--- src/rtl/pipeline_hazard_ctrl.sv ---
// Stall/flush sequencer for the 5-stage pipeline: load-use bubbles, branch squashes,
// multi-cycle data-memory waits with timeout, plus saturating perf counters.
module pipeline_hazard_ctrl #(
  parameter int TIMEOUT = 16,
  parameter int CNT_W   = 16
) (
  input  logic             clk,
  input  logic             rst,
  input  logic [1:0]       dec_ra,
  input  logic [1:0]       dec_rb,
  input  logic             dec_uses_ra,
  input  logic             dec_uses_rb,
  input  logic             ex_mem_read,
  input  logic [1:0]       ex_ra,
  input  logic             br_taken,
  input  logic             dmem_req,
  input  logic             dmem_ack,
  input  logic             cnt_clr,
  output logic             pc_hold,
  output logic             ifid_hold,
  output logic             ifid_flush,
  output logic             id_stall,
  output logic             idex_hold,
  output logic             exmem_hold,
  output logic             mem_err,
  output logic [CNT_W-1:0] stall_cnt,
  output logic [CNT_W-1:0] flush_cnt
);

  localparam int WC_W = $clog2(TIMEOUT + 1);

  typedef enum logic {RUN, MEM_WAIT} state_e;

  state_e            state_q, state_d;
  logic [WC_W-1:0]   wait_cnt_q, wait_cnt_d;
  logic              mem_err_q, mem_err_d;
  logic [CNT_W-1:0]  stall_cnt_q, stall_cnt_d;
  logic [CNT_W-1:0]  flush_cnt_q, flush_cnt_d;
  logic              load_use;
  logic              br_event;
  logic              freeze;

  assign load_use = ex_mem_read &
                    ((dec_uses_ra & (dec_ra == ex_ra)) |
                     (dec_uses_rb & (dec_rb == ex_ra)));

  always_comb begin
    state_d    = state_q;
    wait_cnt_d = wait_cnt_q;
    mem_err_d  = mem_err_q;
    pc_hold    = 1'b0;
    ifid_hold  = 1'b0;
    ifid_flush = 1'b0;
    id_stall   = 1'b0;
    idex_hold  = 1'b0;
    exmem_hold = 1'b0;
    br_event   = 1'b0;
    freeze     = 1'b0;
    if (!rst) begin
      unique case (state_q)
        RUN: begin
          if (dmem_req && !dmem_ack) begin
            freeze     = 1'b1;
            state_d    = MEM_WAIT;
            wait_cnt_d = WC_W'(1);
          end else if (br_taken) begin
            // Squash the wrong-path fetch and decode; a pending load-use is moot.
            ifid_flush = 1'b1;
            id_stall   = 1'b1;
            br_event   = 1'b1;
          end else if (load_use) begin
            pc_hold   = 1'b1;
            ifid_hold = 1'b1;
            id_stall  = 1'b1;
          end
        end
        MEM_WAIT: begin
          // On ack or on the last allowed cycle the holds drop so the pipeline advances now.
          if (dmem_ack) begin
            state_d    = RUN;
            wait_cnt_d = '0;
          end else if (wait_cnt_q == WC_W'(TIMEOUT - 1)) begin
            state_d    = RUN;
            wait_cnt_d = '0;
            mem_err_d  = 1'b1;
          end else begin
            freeze     = 1'b1;
            wait_cnt_d = wait_cnt_q + WC_W'(1);
          end
        end
        default: state_d = RUN;
      endcase
      if (freeze) begin
        pc_hold    = 1'b1;
        ifid_hold  = 1'b1;
        idex_hold  = 1'b1;
        exmem_hold = 1'b1;
      end
    end
  end

  always_comb begin
    stall_cnt_d = stall_cnt_q;
    flush_cnt_d = flush_cnt_q;
    if (cnt_clr) begin
      stall_cnt_d = '0;
      flush_cnt_d = '0;
    end else begin
      if (pc_hold && !(&stall_cnt_q))
        stall_cnt_d = stall_cnt_q + CNT_W'(1);
      if (br_event && !(&flush_cnt_q))
        flush_cnt_d = flush_cnt_q + CNT_W'(1);
    end
  end

  always_ff @(posedge clk) begin
    if (rst) begin
      state_q     <= RUN;
      wait_cnt_q  <= '0;
      mem_err_q   <= 1'b0;
      stall_cnt_q <= '0;
      flush_cnt_q <= '0;
    end else begin
      state_q     <= state_d;
      wait_cnt_q  <= wait_cnt_d;
      mem_err_q   <= mem_err_d;
      stall_cnt_q <= stall_cnt_d;
      flush_cnt_q <= flush_cnt_d;
    end
  end

  assign mem_err   = mem_err_q;
  assign stall_cnt = stall_cnt_q;
  assign flush_cnt = flush_cnt_q;

endmodule
--- config.mk ---
export PLATFORM = asap7
export DESIGN_NAME = pipeline_hazard_ctrl
export DESIGN_NICKNAME = d
export VERILOG_FILES = /design/src/rtl/pipeline_hazard_ctrl.sv
export SDC_FILE = /design/constraint.sdc
export NUM_CORES = 1
export LEC_CHECK = 0
export ABC_CLOCK_PERIOD_IN_PS = 800
export BUFFER_PORTS_ARGS = -buffer_cell BUFx2_ASAP7_75t_R
export CAP_MARGIN = 40
export CORE_MARGIN = 0.75
export CORE_UTILIZATION = 50
export CORNER = TC
export CTS_BUF_LIST = BUFx2_ASAP7_75t_R BUFx4_ASAP7_75t_R BUFx8_ASAP7_75t_R
export CTS_CLUSTER_DIAMETER = 10
export CTS_CLUSTER_SIZE = 16
export DETAILED_ROUTE_END_ITERATION = 10
export PLACE_DENSITY = 0.83
export SYNTH_ARGS = -nofsm -noshare
export SYNTH_HDL_FRONTEND = slang
export SYNTH_SLANG_ARGS = --single-unit
--- constraint.sdc ---
# times in ps, capacitances in fF
create_clock -name clk -period 800 [get_ports clk]
set_clock_uncertainty 20 [all_clocks]
set_input_delay 80 -clock clk [delete_from_list [all_inputs] [get_ports clk]]
set_output_delay 80 -clock clk [all_outputs]
set_load 5 [all_outputs]
==> summary.txt, run 1 <==
CRITICAL PATH
------------------------------------------------------------------------------------------
Slowest stage cell, crit path                                                 DFFHQNx1_ASAP7_75t_R
Kind of capture point of the worst setup path                                  output port
Delay of the slowest cell on the worst path                                          77 ps
Biggest fanout along the worst timing path                                               6
Arr. time, crit path                                                                330 ps
Top Family by Delay on Critical Path                                          simple AND/OR/NAND/NOR gates
Buffers plus inverters on the worst setup path                                           2
Worst R2R Setup Slack                                                               380 ps
Critical path start-end classification                                          reg -> out
Data required, critical path                                                        700 ps
Startpoint type of the worst setup path                                          flip-flop
Sequence of cells on the critical path                                        OR4x1 > OR3x1 > AND2x2 > AOI21x1 > INVx1 > BUFx2

CTS
------------------------------------------------------------------------------------------
Clock transition at path regs                                                        37 ps
Cts hold-fix bufs                                                                        0
Root buf cell                                                                 BUFx2_ASAP7_75t_R
Clock Latency Late Sink                                                              54 ps
Clock tree sinks                                                                        39
Largest buffer count on any clock path                                                   2
Total of cells resized after clock tree synthesis                                        0
# H-tree levels                                                                          2
Post-CTS setup buffer count                                                              0
Clock tree from TritonCTS                                                            built
Number of CTS-inserted buffers                                                           5

PLACED DESIGN
------------------------------------------------------------------------------------------
Gp weighted congestion                                                               0.558
Post-Place Cells                                                                       347
PortBufs                                                                                53
Hpwl dp                                                                             414 um

STA
------------------------------------------------------------------------------------------
Post-route minimum period                                                           430 ps
Worst Tran Pin Value                                                                185 ps
Number of setup violations in the final report                                           0
Setup repair after global routing missed its margin                                     no
Highest Clock Rate                                                                2330 MHz
Period utilization                                                                   53.7%
Final hold vios                                                                          0
Max Transition Viols Final                                                               0
Final total negative setup slack                                                      0 ps
Worst slew margin relative to its limit                                              42.2%
Post-Route Hold Slack                                                              27.4 ps

ROUTE
------------------------------------------------------------------------------------------
Number of DRC violations after detailed-routing iteration 0                             32
Amount of wire on M4 after detailed routing                                          58 um
Vias per inst                                                                         6.33
M3 routed wirelength                                                                246 um
Remaining design rule violation count                                                    0
First-pass iteration count of the detailed router                                        2
Per-cell routed wire length                                                        1.50 um
WL M2                                                                               208 um
Antenna-violating nets left                                                              0
Final WL                                                                            531 um
Vias                                                                                 2,246

FLOORPLANNING
------------------------------------------------------------------------------------------
Die area                                                                        85.2 sq um
X dimension of the die                                                             9.23 um
I/O pin total                                                                           54
Cell row count                                                                          28
Core region area                                                                58.4 sq um
Starting density of the core                                                         51.2%
Die Y                                                                              9.23 um

CELLS AND AREA
------------------------------------------------------------------------------------------
Layout overhead on the synthesized area                                              18.1%
Number of antenna repair diodes                                                          0
Area taken by multi-input logic gates                                           16.0 sq um
Post-Layout Cell Count                                                                 355
Sequential Area                                                                 11.4 sq um
Filler Cells Inserted                                                                  323
Final cell utilization of the core                                                   60.5%
Nets                                                                                   313
Share of final-layout standard cells stronger than drive strength 1                  34.1%

SYNTHESIS
------------------------------------------------------------------------------------------
Mean cell area of the mapped netlist                                           0.121 sq um
Share of synthesized cell area in full adder, half adder and majority cells             0%
Net Count, Synth                                                                       262
Synth top cells by count                                                      INVx1_ASAP7_75t_R, DFFHQNx1_ASAP7_75t_R, AND3x1_ASAP7_75t_R
Post-synth top area cell                                                      DFFHQNx1_ASAP7_75t_R
Area contributors post-synth                                                  DFFHQNx1_ASAP7_75t_R, XNOR2x2_ASAP7_75t_R, INVx1_ASAP7_75t_R
Share of Yosys cell area claimed by the top area cell type                           38.0%
Post-synthesis cell count                                                              247
Synthesis-stage register bit count                                                      39
Post-synthesis simple-gate area fraction                                             30.0%
Post-synthesis instance area                                                    29.9 sq um
Dominant synthesized flop cell                                                DFFHQNx1_ASAP7_75t_R
Synth unique cells                                                                      23
Dominant cell by count in the synthesized netlist                             INVx1_ASAP7_75t_R
Largest family of logic cells by synthesized area                             simple AND/OR/NAND/NOR gates
Sequential element share of the synthesized area                                     38.0%
Warning count from the yosys run                                                         1
Area fraction in compound gates after synthesis                                      15.9%
Area share of xor/xnor cells in the synthesized design                               7.56%
Share of flip-flops with an asynchronous set or reset after synthesis                   0%

GLOBAL ROUTING
------------------------------------------------------------------------------------------
Maximum number of pins on one net before global-route repair                            29
Global-route wire length before repair                                              878 um
Aggregate global-route resource usage                                                7.75%
Via count of the first global-routing pass                                           2,206
Total grt overflow                                                                       0

PWR
------------------------------------------------------------------------------------------
Net switching power figure                                                         25.9 uW
Share of total power in combinational logic                                          10.8%
Peak supply drop                                                                  0.837 mV
Static leakage                                                                     32.4 nW
Clock Power Share                                                                    28.9%
Final total power                                                                  96.5 uW
Flop pwr share                                                                       60.3%
Internal cell power                                                                70.5 uW
Power density relative to cell area                                           2730 nW/um^2
Switching share of power                                                             26.9%

STATUS
------------------------------------------------------------------------------------------
Outcome                                                                       complete, no violations

MIN PATH
------------------------------------------------------------------------------------------
Path type of the worst min-delay path                                            in -> reg

RUN
------------------------------------------------------------------------------------------
Reported max-cap violation count                                                         0

[power groups by stage]
stage               Sequential, mW  Combinational, mW  Clock (mW)
floorplan                   0.0606            0.00851           0
global placement            0.0608             0.0103           0
detailed placement          0.0608             0.0104           0
CTS                         0.0582             0.0104      0.0283
global route                0.0582             0.0109      0.0297
finish                      0.0582             0.0104      0.0279
[final cells by class]
type	instances	share of cell area, %
multi-input combinational	156	45.2
sequential	39	32.2
timing repair buffer	53	10.9
inverter	43	5.33
tap	56	4.63
clock buffer	6	1.24
clock inverter	2	0.413
[logic make-up after synthesis]
logic type,count (synthesis)
simple gates,97
buf+inv,52
compound gates,45
flops,39
xor+xnor,14
[per-layer routing]
layer | GRT usage (%) | share of wire [%]
M2 | 16.8 | 39
M3 | 15.0 | 46
M4 | 3.47 | 11
M5 | 2.54 | 3.2
M6 | 0 | 0
M7 | 0 | 0
[placed cells by master (no fill, tap or decap), drive strengths merged, types with 12 or more instances in the layout]
cell	instances
AO21	19
OR4	14
AND2	17
DFFHQN	39
INV	45
NAND2	14
AND3	21
NOR2	12
XNOR2	14
BUF	59
[registers in the layout, indices dropped and copies added (netlist names)]
register and cells:
flush_cnt 16, mem_err 1, stall_cnt 16, state_q 1, wait_cnt_q 5
[worst paths after layout]
kind | start | to | cells after the start
setup / recovery | wait_cnt_q[0] | ifid_hold | 6
setup reg to reg | stall_cnt[0] | stall_cnt[7] | 6
hold / removal | rst | wait_cnt_q[2] | 2
hold reg to reg | wait_cnt_q[3] | wait_cnt_q[3] | 1
[through the flow]
step | cell area [sq um] | worst slack [ps]
finish | 35.3 | 370
global route | 35.3 | 357
CTS | 35.3 | 370
detailed placement | 34.7 | 380
global placement | 34.7 | 387
floorplan | 29.9 | 415
[worst register-to-register path, stage by stage, from the launching register on]
cell	delay, ps
DFFHQNx1_ASAP7_75t_R	71
OR5x1_ASAP7_75t_R	59
OR3x1_ASAP7_75t_R	52
OA211x2_ASAP7_75t_R	39
AO21x1_ASAP7_75t_R	83
NAND2x1_ASAP7_75t_R	51
OA211x2_ASAP7_75t_R	37
Note: power is estimated with default switching activity, not from simulation.
==> inputs of run 2 (changes only) <==
Settings changed: ABC_CLOCK_PERIOD_IN_PS 800 to 440.
Clock period 800 ps to 440 ps, I/O delays scaled along.
==> run 2 against run 1 <==
  * Final cell count grew 0.85%
  * Via count is essentially flat
  * Sequential cell count is the same
  * Clock power grew 87%
  * Register-to-register slack lost 310 ps
  * Die area is the same
  * Worst hold slack lost 22 ps
  * Largest cell class unchanged
==> summary.txt, run 2 (same netlist as run 1, synthesis figures left out) <==
STATUS
----------------------------------------------------------------------------------
Outcome                                                               complete, no violations

CTS
----------------------------------------------------------------------------------
Post-CTS setup buffer count                                                      0   unchanged
Clock transition at path regs                                                42 ps   +5 ps
# H-tree levels                                                                  2   unchanged
Cts hold-fix bufs                                                                2   +2
Clock tree from TritonCTS                                                    built
Largest buffer count on any clock path                                           2   unchanged
Clock tree sinks                                                                39   unchanged
Total of cells resized after clock tree synthesis                                0   unchanged
Clock Latency Late Sink                                                      56 ps   +2 ps
Number of CTS-inserted buffers                                                   5   unchanged
Root buf cell                                                         BUFx2_ASAP7_75t_R

STA
----------------------------------------------------------------------------------
Final hold vios                                                                  0   unchanged
Max Transition Viols Final                                                       0   unchanged
Post-route minimum period                                                   398 ps
Highest Clock Rate                                                        2510 MHz
Final total negative setup slack                                              0 ps   unchanged
Number of setup violations in the final report                                   0   unchanged
Period utilization                                                           90.5%
Worst Tran Pin Value                                                        181 ps   -4.35 ps
Setup repair after global routing missed its margin                             no
Worst slew margin relative to its limit                                      43.5%   +1.4 points

RUN
----------------------------------------------------------------------------------
Reported max-cap violation count                                                 0   unchanged

ROUTE
----------------------------------------------------------------------------------
First-pass iteration count of the detailed router                                2   unchanged
Vias                                                                         2,245   -0.045%
Remaining design rule violation count                                            0   unchanged
Number of DRC violations after detailed-routing iteration 0                     38   +19%
Vias per inst                                                                 6.27   -0.88%
Per-cell routed wire length                                                1.49 um   -0.46%
Antenna-violating nets left                                                      0   unchanged
Final WL                                                                    533 um   +0.38%

CRITICAL PATH
----------------------------------------------------------------------------------
Data required, critical path                                                376 ps   -324 ps
Sequence of cells on the critical path                                OR4x1 > OR3x1 > AND2x2 > AOI21x1 > INVx1 > BUFx2
Buffers plus inverters on the worst setup path                                   2   unchanged
Delay of the slowest cell on the worst path                                  79 ps   +3 ps
Top Family by Delay on Critical Path                                  simple AND/OR/NAND/NOR gates
Arr. time, crit path                                                        334 ps   +5 ps
Slowest stage cell, crit path                                         DFFHQNx1_ASAP7_75t_R
Startpoint type of the worst setup path                                  flip-flop
Kind of capture point of the worst setup path                          output port
Biggest fanout along the worst timing path                                       6   unchanged
Critical path start-end classification                                  reg -> out

CELLS AND AREA
----------------------------------------------------------------------------------
Final cell utilization of the core                                           61.0%   +0.52 points
Area taken by multi-input logic gates                                   16.0 sq um   unchanged
Filler Cells Inserted                                                          305   -5.6%
Most common cell after layout, fill and taps aside                    BUFx2_ASAP7_75t_R
Number of antenna repair diodes                                                  0   unchanged
Layout overhead on the synthesized area                                      19.1%
Nets                                                                           316   +0.96%
Sequential Area                                                         11.4 sq um   unchanged
Most used cells in the layout excluding fill and tap cells            BUFx2_ASAP7_75t_R, INVx1_ASAP7_75t_R, DFFHQNx1_ASAP7_75t_R
Share of final-layout standard cells stronger than drive strength 1          34.8%   +0.65 points

FLOORPLANNING
----------------------------------------------------------------------------------
I/O pin total                                                                   54   unchanged
X dimension of the die                                                     9.23 um   unchanged
Die area                                                                85.2 sq um   unchanged
Starting density of the core                                                 51.2%   unchanged
Cell row count                                                                  28   unchanged
Die Y                                                                      9.23 um   unchanged
Core region area                                                        58.4 sq um   unchanged

PLACED DESIGN
----------------------------------------------------------------------------------
Gp weighted congestion                                                       0.542   -3.0%
Hpwl dp                                                                     414 um   about the same
PortBufs                                                                        53   unchanged

PWR
----------------------------------------------------------------------------------
Power density relative to cell area                                   4990 nW/um^2   +82%
Static leakage                                                             32.9 nW   +1.4%
Peak supply drop                                                           1.35 mV   +61%

GLOBAL ROUTING
----------------------------------------------------------------------------------
Aggregate global-route resource usage                                        7.88%   +0.14 points
Total grt overflow                                                               0   unchanged
Maximum number of pins on one net before global-route repair                    29   unchanged
Via count of the first global-routing pass                                   2,203   -0.14%
Global-route wire length before repair                                      892 um   +1.6%

MIN PATH
----------------------------------------------------------------------------------
Path type of the worst min-delay path                                    in -> reg

==> run 2: cell count changes in the layout (fill, tap and decap cells not counted), sizes merged <==
cell	delta
INV	+1
BUF	+2
==> run 2: worst paths after layout <==
check,cells past startpoint,end,start,slack [ps]
min reg2reg,1,wait_cnt_q[3],wait_cnt_q[3],31
max reg2reg,6,flush_cnt[11],flush_cnt[0],67
min,3,mem_err,dmem_ack,5
max,6,ifid_hold,wait_cnt_q[1],42
==> run 2: tightest hold or removal path: cells and delay by family <==
kind                   cells  cell delay [ps]
AND/OR/NAND/NOR            1               23
buffers and inverters      1               23
AO/OA/AOI/OAI              1                9
==> run 2: layout make-up <==
cell class              instances  area share, %
clock buffers                   5           1.02
inverters                      43           5.28
clock inverters                 3          0.655
flip-flops and latches         39           31.9
multi-input cells             156           44.8
repair buffers                 56           11.7
well taps                      56           4.59
==> run 2: layer usage <==
layer  vias up  GRT usage, %  wire, um
M4          34          3.14        49
M6           0             0         0
M2        1143          16.9       211
M7           -             0         0
M1         927             -         -
M3         141          15.3       249
M5           0          3.04        22
==> run 2: report_power, final <==
| group | internal (mW) | leakage [nW] | total (mW) | switching [mW] |
|---|---|---|---|---|
| Combinational | 0.00843 | 23.8 | 0.0196 | 0.0111 |
| Clock | 0.0146 | 0.597 | 0.0522 | 0.0376 |
| Sequential | 0.105 | 8.54 | 0.106 | 0.00115 |
==> run 2: through the flow <==
step                      area, sq um  hold slack [ps]  std cells  setup slack (ps)  power [mW]
final                            35.6             5.09        358              41.8       0.178
after global routing             35.6             4.88        358              29.2       0.181
after floorplan                  29.9             31.3        247              83.1       0.126
after detailed placement         34.9             33.2        348              71.5       0.130
after global placement           34.9             33.2        348              75.4       0.130
after CTS                        35.6             4.55        358              41.0       0.178
==> inputs of run 3 (changes only) <==
Settings changed: CORE_ASPECT_RATIO from default to 1.4.
==> run 3 against run 2 <==
  * Worst setup slack improved by 3.0 ps
  * Final cell count up 2.8%
  * Critical endpoint is now pc_hold
  * Design area up 0.65%
  * Routed wire length increased by 0.75%
  * Total power barely moved
  * Global-route usage up 0.34 points
  * Critical path type unchanged
  * Non-clock buffer count unchanged
==> summary.txt, run 3 (same netlist as run 1, synthesis figures left out) <==
STATUS
----------------------------------------------------------------------------------
Outcome                                                               complete, no violations

GLOBAL ROUTING
----------------------------------------------------------------------------------
Global-route M2 utilization                                                  15.5%   -1.5 points
Global-route layer with the greatest usage                                      M3
Maximum number of pins on one net before global-route repair                    29   unchanged
GR M4 Demand/Resource                                                        2.71%   -0.43 points
Via count of the first global-routing pass                                   2,207   +0.18%
Global-route wire length before repair                                      911 um   +2.1%
Total grt overflow                                                               0   unchanged
Aggregate global-route resource usage                                        8.22%   +0.34 points
M3 Use GR                                                                    18.0%   +2.7 points

CELLS AND AREA
----------------------------------------------------------------------------------
Filler Cells Inserted                                                          329   +7.9%
Most used cells in the layout excluding fill and tap cells            BUFx2_ASAP7_75t_R, INVx1_ASAP7_75t_R, DFFHQNx1_ASAP7_75t_R
Nets                                                                           316   unchanged
Number of antenna repair diodes                                                  0   unchanged
Share of final-layout standard cells stronger than drive strength 1          34.8%   unchanged
Most common cell after layout, fill and taps aside                    BUFx2_ASAP7_75t_R
Layout overhead on the synthesized area                                      19.9%

CTS
----------------------------------------------------------------------------------
Largest buffer count on any clock path                                           2   unchanged
Clock Latency Late Sink                                                      56 ps   about the same
Root buf cell                                                         BUFx2_ASAP7_75t_R
# H-tree levels                                                                  2   unchanged
Clock transition at path regs                                                40 ps   -2 ps
Cts hold-fix bufs                                                                2   unchanged
Number of CTS-inserted buffers                                                   5   unchanged
Total of cells resized after clock tree synthesis                                0   unchanged
Clock tree sinks                                                                39   unchanged
Post-CTS setup buffer count                                                      0   unchanged
Clock tree from TritonCTS                                                    built

ROUTE
----------------------------------------------------------------------------------
Number of DRC violations after detailed-routing iteration 0                     44   +16%
Antenna-violating nets left                                                      0   unchanged
Remaining design rule violation count                                            0   unchanged
Vias                                                                         2,248   +0.13%
First-pass iteration count of the detailed router                                2   unchanged
Per-cell routed wire length                                                1.46 um   -2.0%
Vias per inst                                                                 6.11   -2.6%
Final WL                                                                    537 um   +0.75%

PWR
----------------------------------------------------------------------------------
Net switching power figure                                                 50.2 uW   +0.73%
Power density relative to cell area                                   4960 nW/um^2   -0.56%
Flop pwr share                                                               59.5%   about the same
Clock Power Share                                                            29.6%   +0.2 points
Final total power                                                           178 uW   about the same
Peak supply drop                                                           1.19 mV   -12%
Switching share of power                                                     28.3%   +0.18 points
Static leakage                                                             32.7 nW   -0.45%
Share of total power in combinational logic                                  10.9%   about the same
Internal cell power                                                         127 uW   -0.16%

CRITICAL PATH
----------------------------------------------------------------------------------
Data required, critical path                                                376 ps   about the same
Slowest stage cell, crit path                                         DFFHQNx1_ASAP7_75t_R
Biggest fanout along the worst timing path                                       6   unchanged
Kind of capture point of the worst setup path                          output port
Startpoint type of the worst setup path                                  flip-flop
Delay of the slowest cell on the worst path                                  77 ps   -2 ps
Sequence of cells on the critical path                                OR4x1 > OR3x1 > AND2x2 > AOI21x1 > INVx1 > BUFx2
Top Family by Delay on Critical Path                                  simple AND/OR/NAND/NOR gates
Critical path start-end classification                                  reg -> out
Buffers plus inverters on the worst setup path                                   2   unchanged
Arr. time, crit path                                                        331 ps   -3 ps

FLOORPLANNING
----------------------------------------------------------------------------------
Die area                                                                85.5 sq um   +0.39%
Die Y                                                                      10.6 um   +15%
I/O pin total                                                                   54   unchanged
Cell row count                                                                  33   +18%
Starting density of the core                                                 51.8%   +0.57 points
X dimension of the die                                                     8.03 um   -13%
Core region area                                                        57.7 sq um   -1.1%

STA
----------------------------------------------------------------------------------
Worst Tran Pin Value                                                        178 ps   -2.49 ps
Period utilization                                                           89.8%   -0.67 points
Worst slew margin relative to its limit                                      44.3%   +0.78 points
Number of setup violations in the final report                                   0   unchanged
Setup repair after global routing missed its margin                             no
Final total negative setup slack                                              0 ps   unchanged
Max Transition Viols Final                                                       0   unchanged
Post-route minimum period                                                   395 ps   -2.96 ps
Highest Clock Rate                                                        2530 MHz   +0.75%
Final hold vios                                                                  0   unchanged

PLACED DESIGN
----------------------------------------------------------------------------------
Gp weighted congestion                                                       0.541   -0.11%
PortBufs                                                                        53   unchanged
Hpwl dp                                                                     420 um   +1.5%

MIN PATH
----------------------------------------------------------------------------------
Path type of the worst min-delay path                                    in -> reg

RUN
----------------------------------------------------------------------------------
Reported max-cap violation count                                                 0   unchanged

==> run 3: tightest hold or removal path, delay by kind of cell <==
kind	cells	cell delay (ps)
AOI/OAI and AO/OA	1	9
buffers and inverters	1	23
and+or+nand+nor	1	22
==> run 3: per-layer routing <==
metal / up-vias / wire length [um]
M5: 0 / 28
M2: 1160 / 181
M4: 38 / 46
M6: 0 / 0
M3: 123 / 280
M1: 927 / -
M7: - / 0
==> run 3: power groups by stage <==
stage          sequential, mW  clock [mW]  combinational, mW
5_1_grt                 0.106      0.0561             0.0202
4_1_cts                 0.106      0.0531             0.0193
2_1_floorplan           0.110           0             0.0155
6_report                0.106      0.0527             0.0193
3_5_place_dp            0.111           0             0.0190
3_3_place_gp            0.111           0             0.0189
==> run 3: area by class of cell <==
cell class	instances	area, sq um	share of cell area [%]
clock buffers	5	0.365	1.02
clock inverters	3	0.233	0.651
inverters	43	1.88	5.25
multi-input cells	156	16.0	44.5
flip-flops and latches	39	11.4	31.7
well taps	66	1.92	5.37
repair buffers	56	4.10	11.4
==> run 3: final timing paths <==
kind	from	end	slack, ps	cells past startpoint
worst max-delay path	wait_cnt_q[0]	pc_hold	45	6
worst min-delay path	dmem_ack	mem_err	3	3
worst max register to register	stall_cnt[0]	stall_cnt[7]	63	7
worst min register to register	mem_err	mem_err	33	1
==> run 3: per-stage QoR <==
step                      util, %  hold WS [ps]  worst slack [ps]  instances  instance area, sq um
final                        62.1          3.14              44.8        368                  35.8
after global routing         62.1          2.89              28.8        368                  35.8
after CTS                    62.1          1.44              43.6        368                  35.8
after detailed placement     60.8          33.9              66.9        358                  35.1
after global placement       60.8          33.7              71.2        358                  35.1
after floorplan                 -          31.3              83.1        247                  29.9
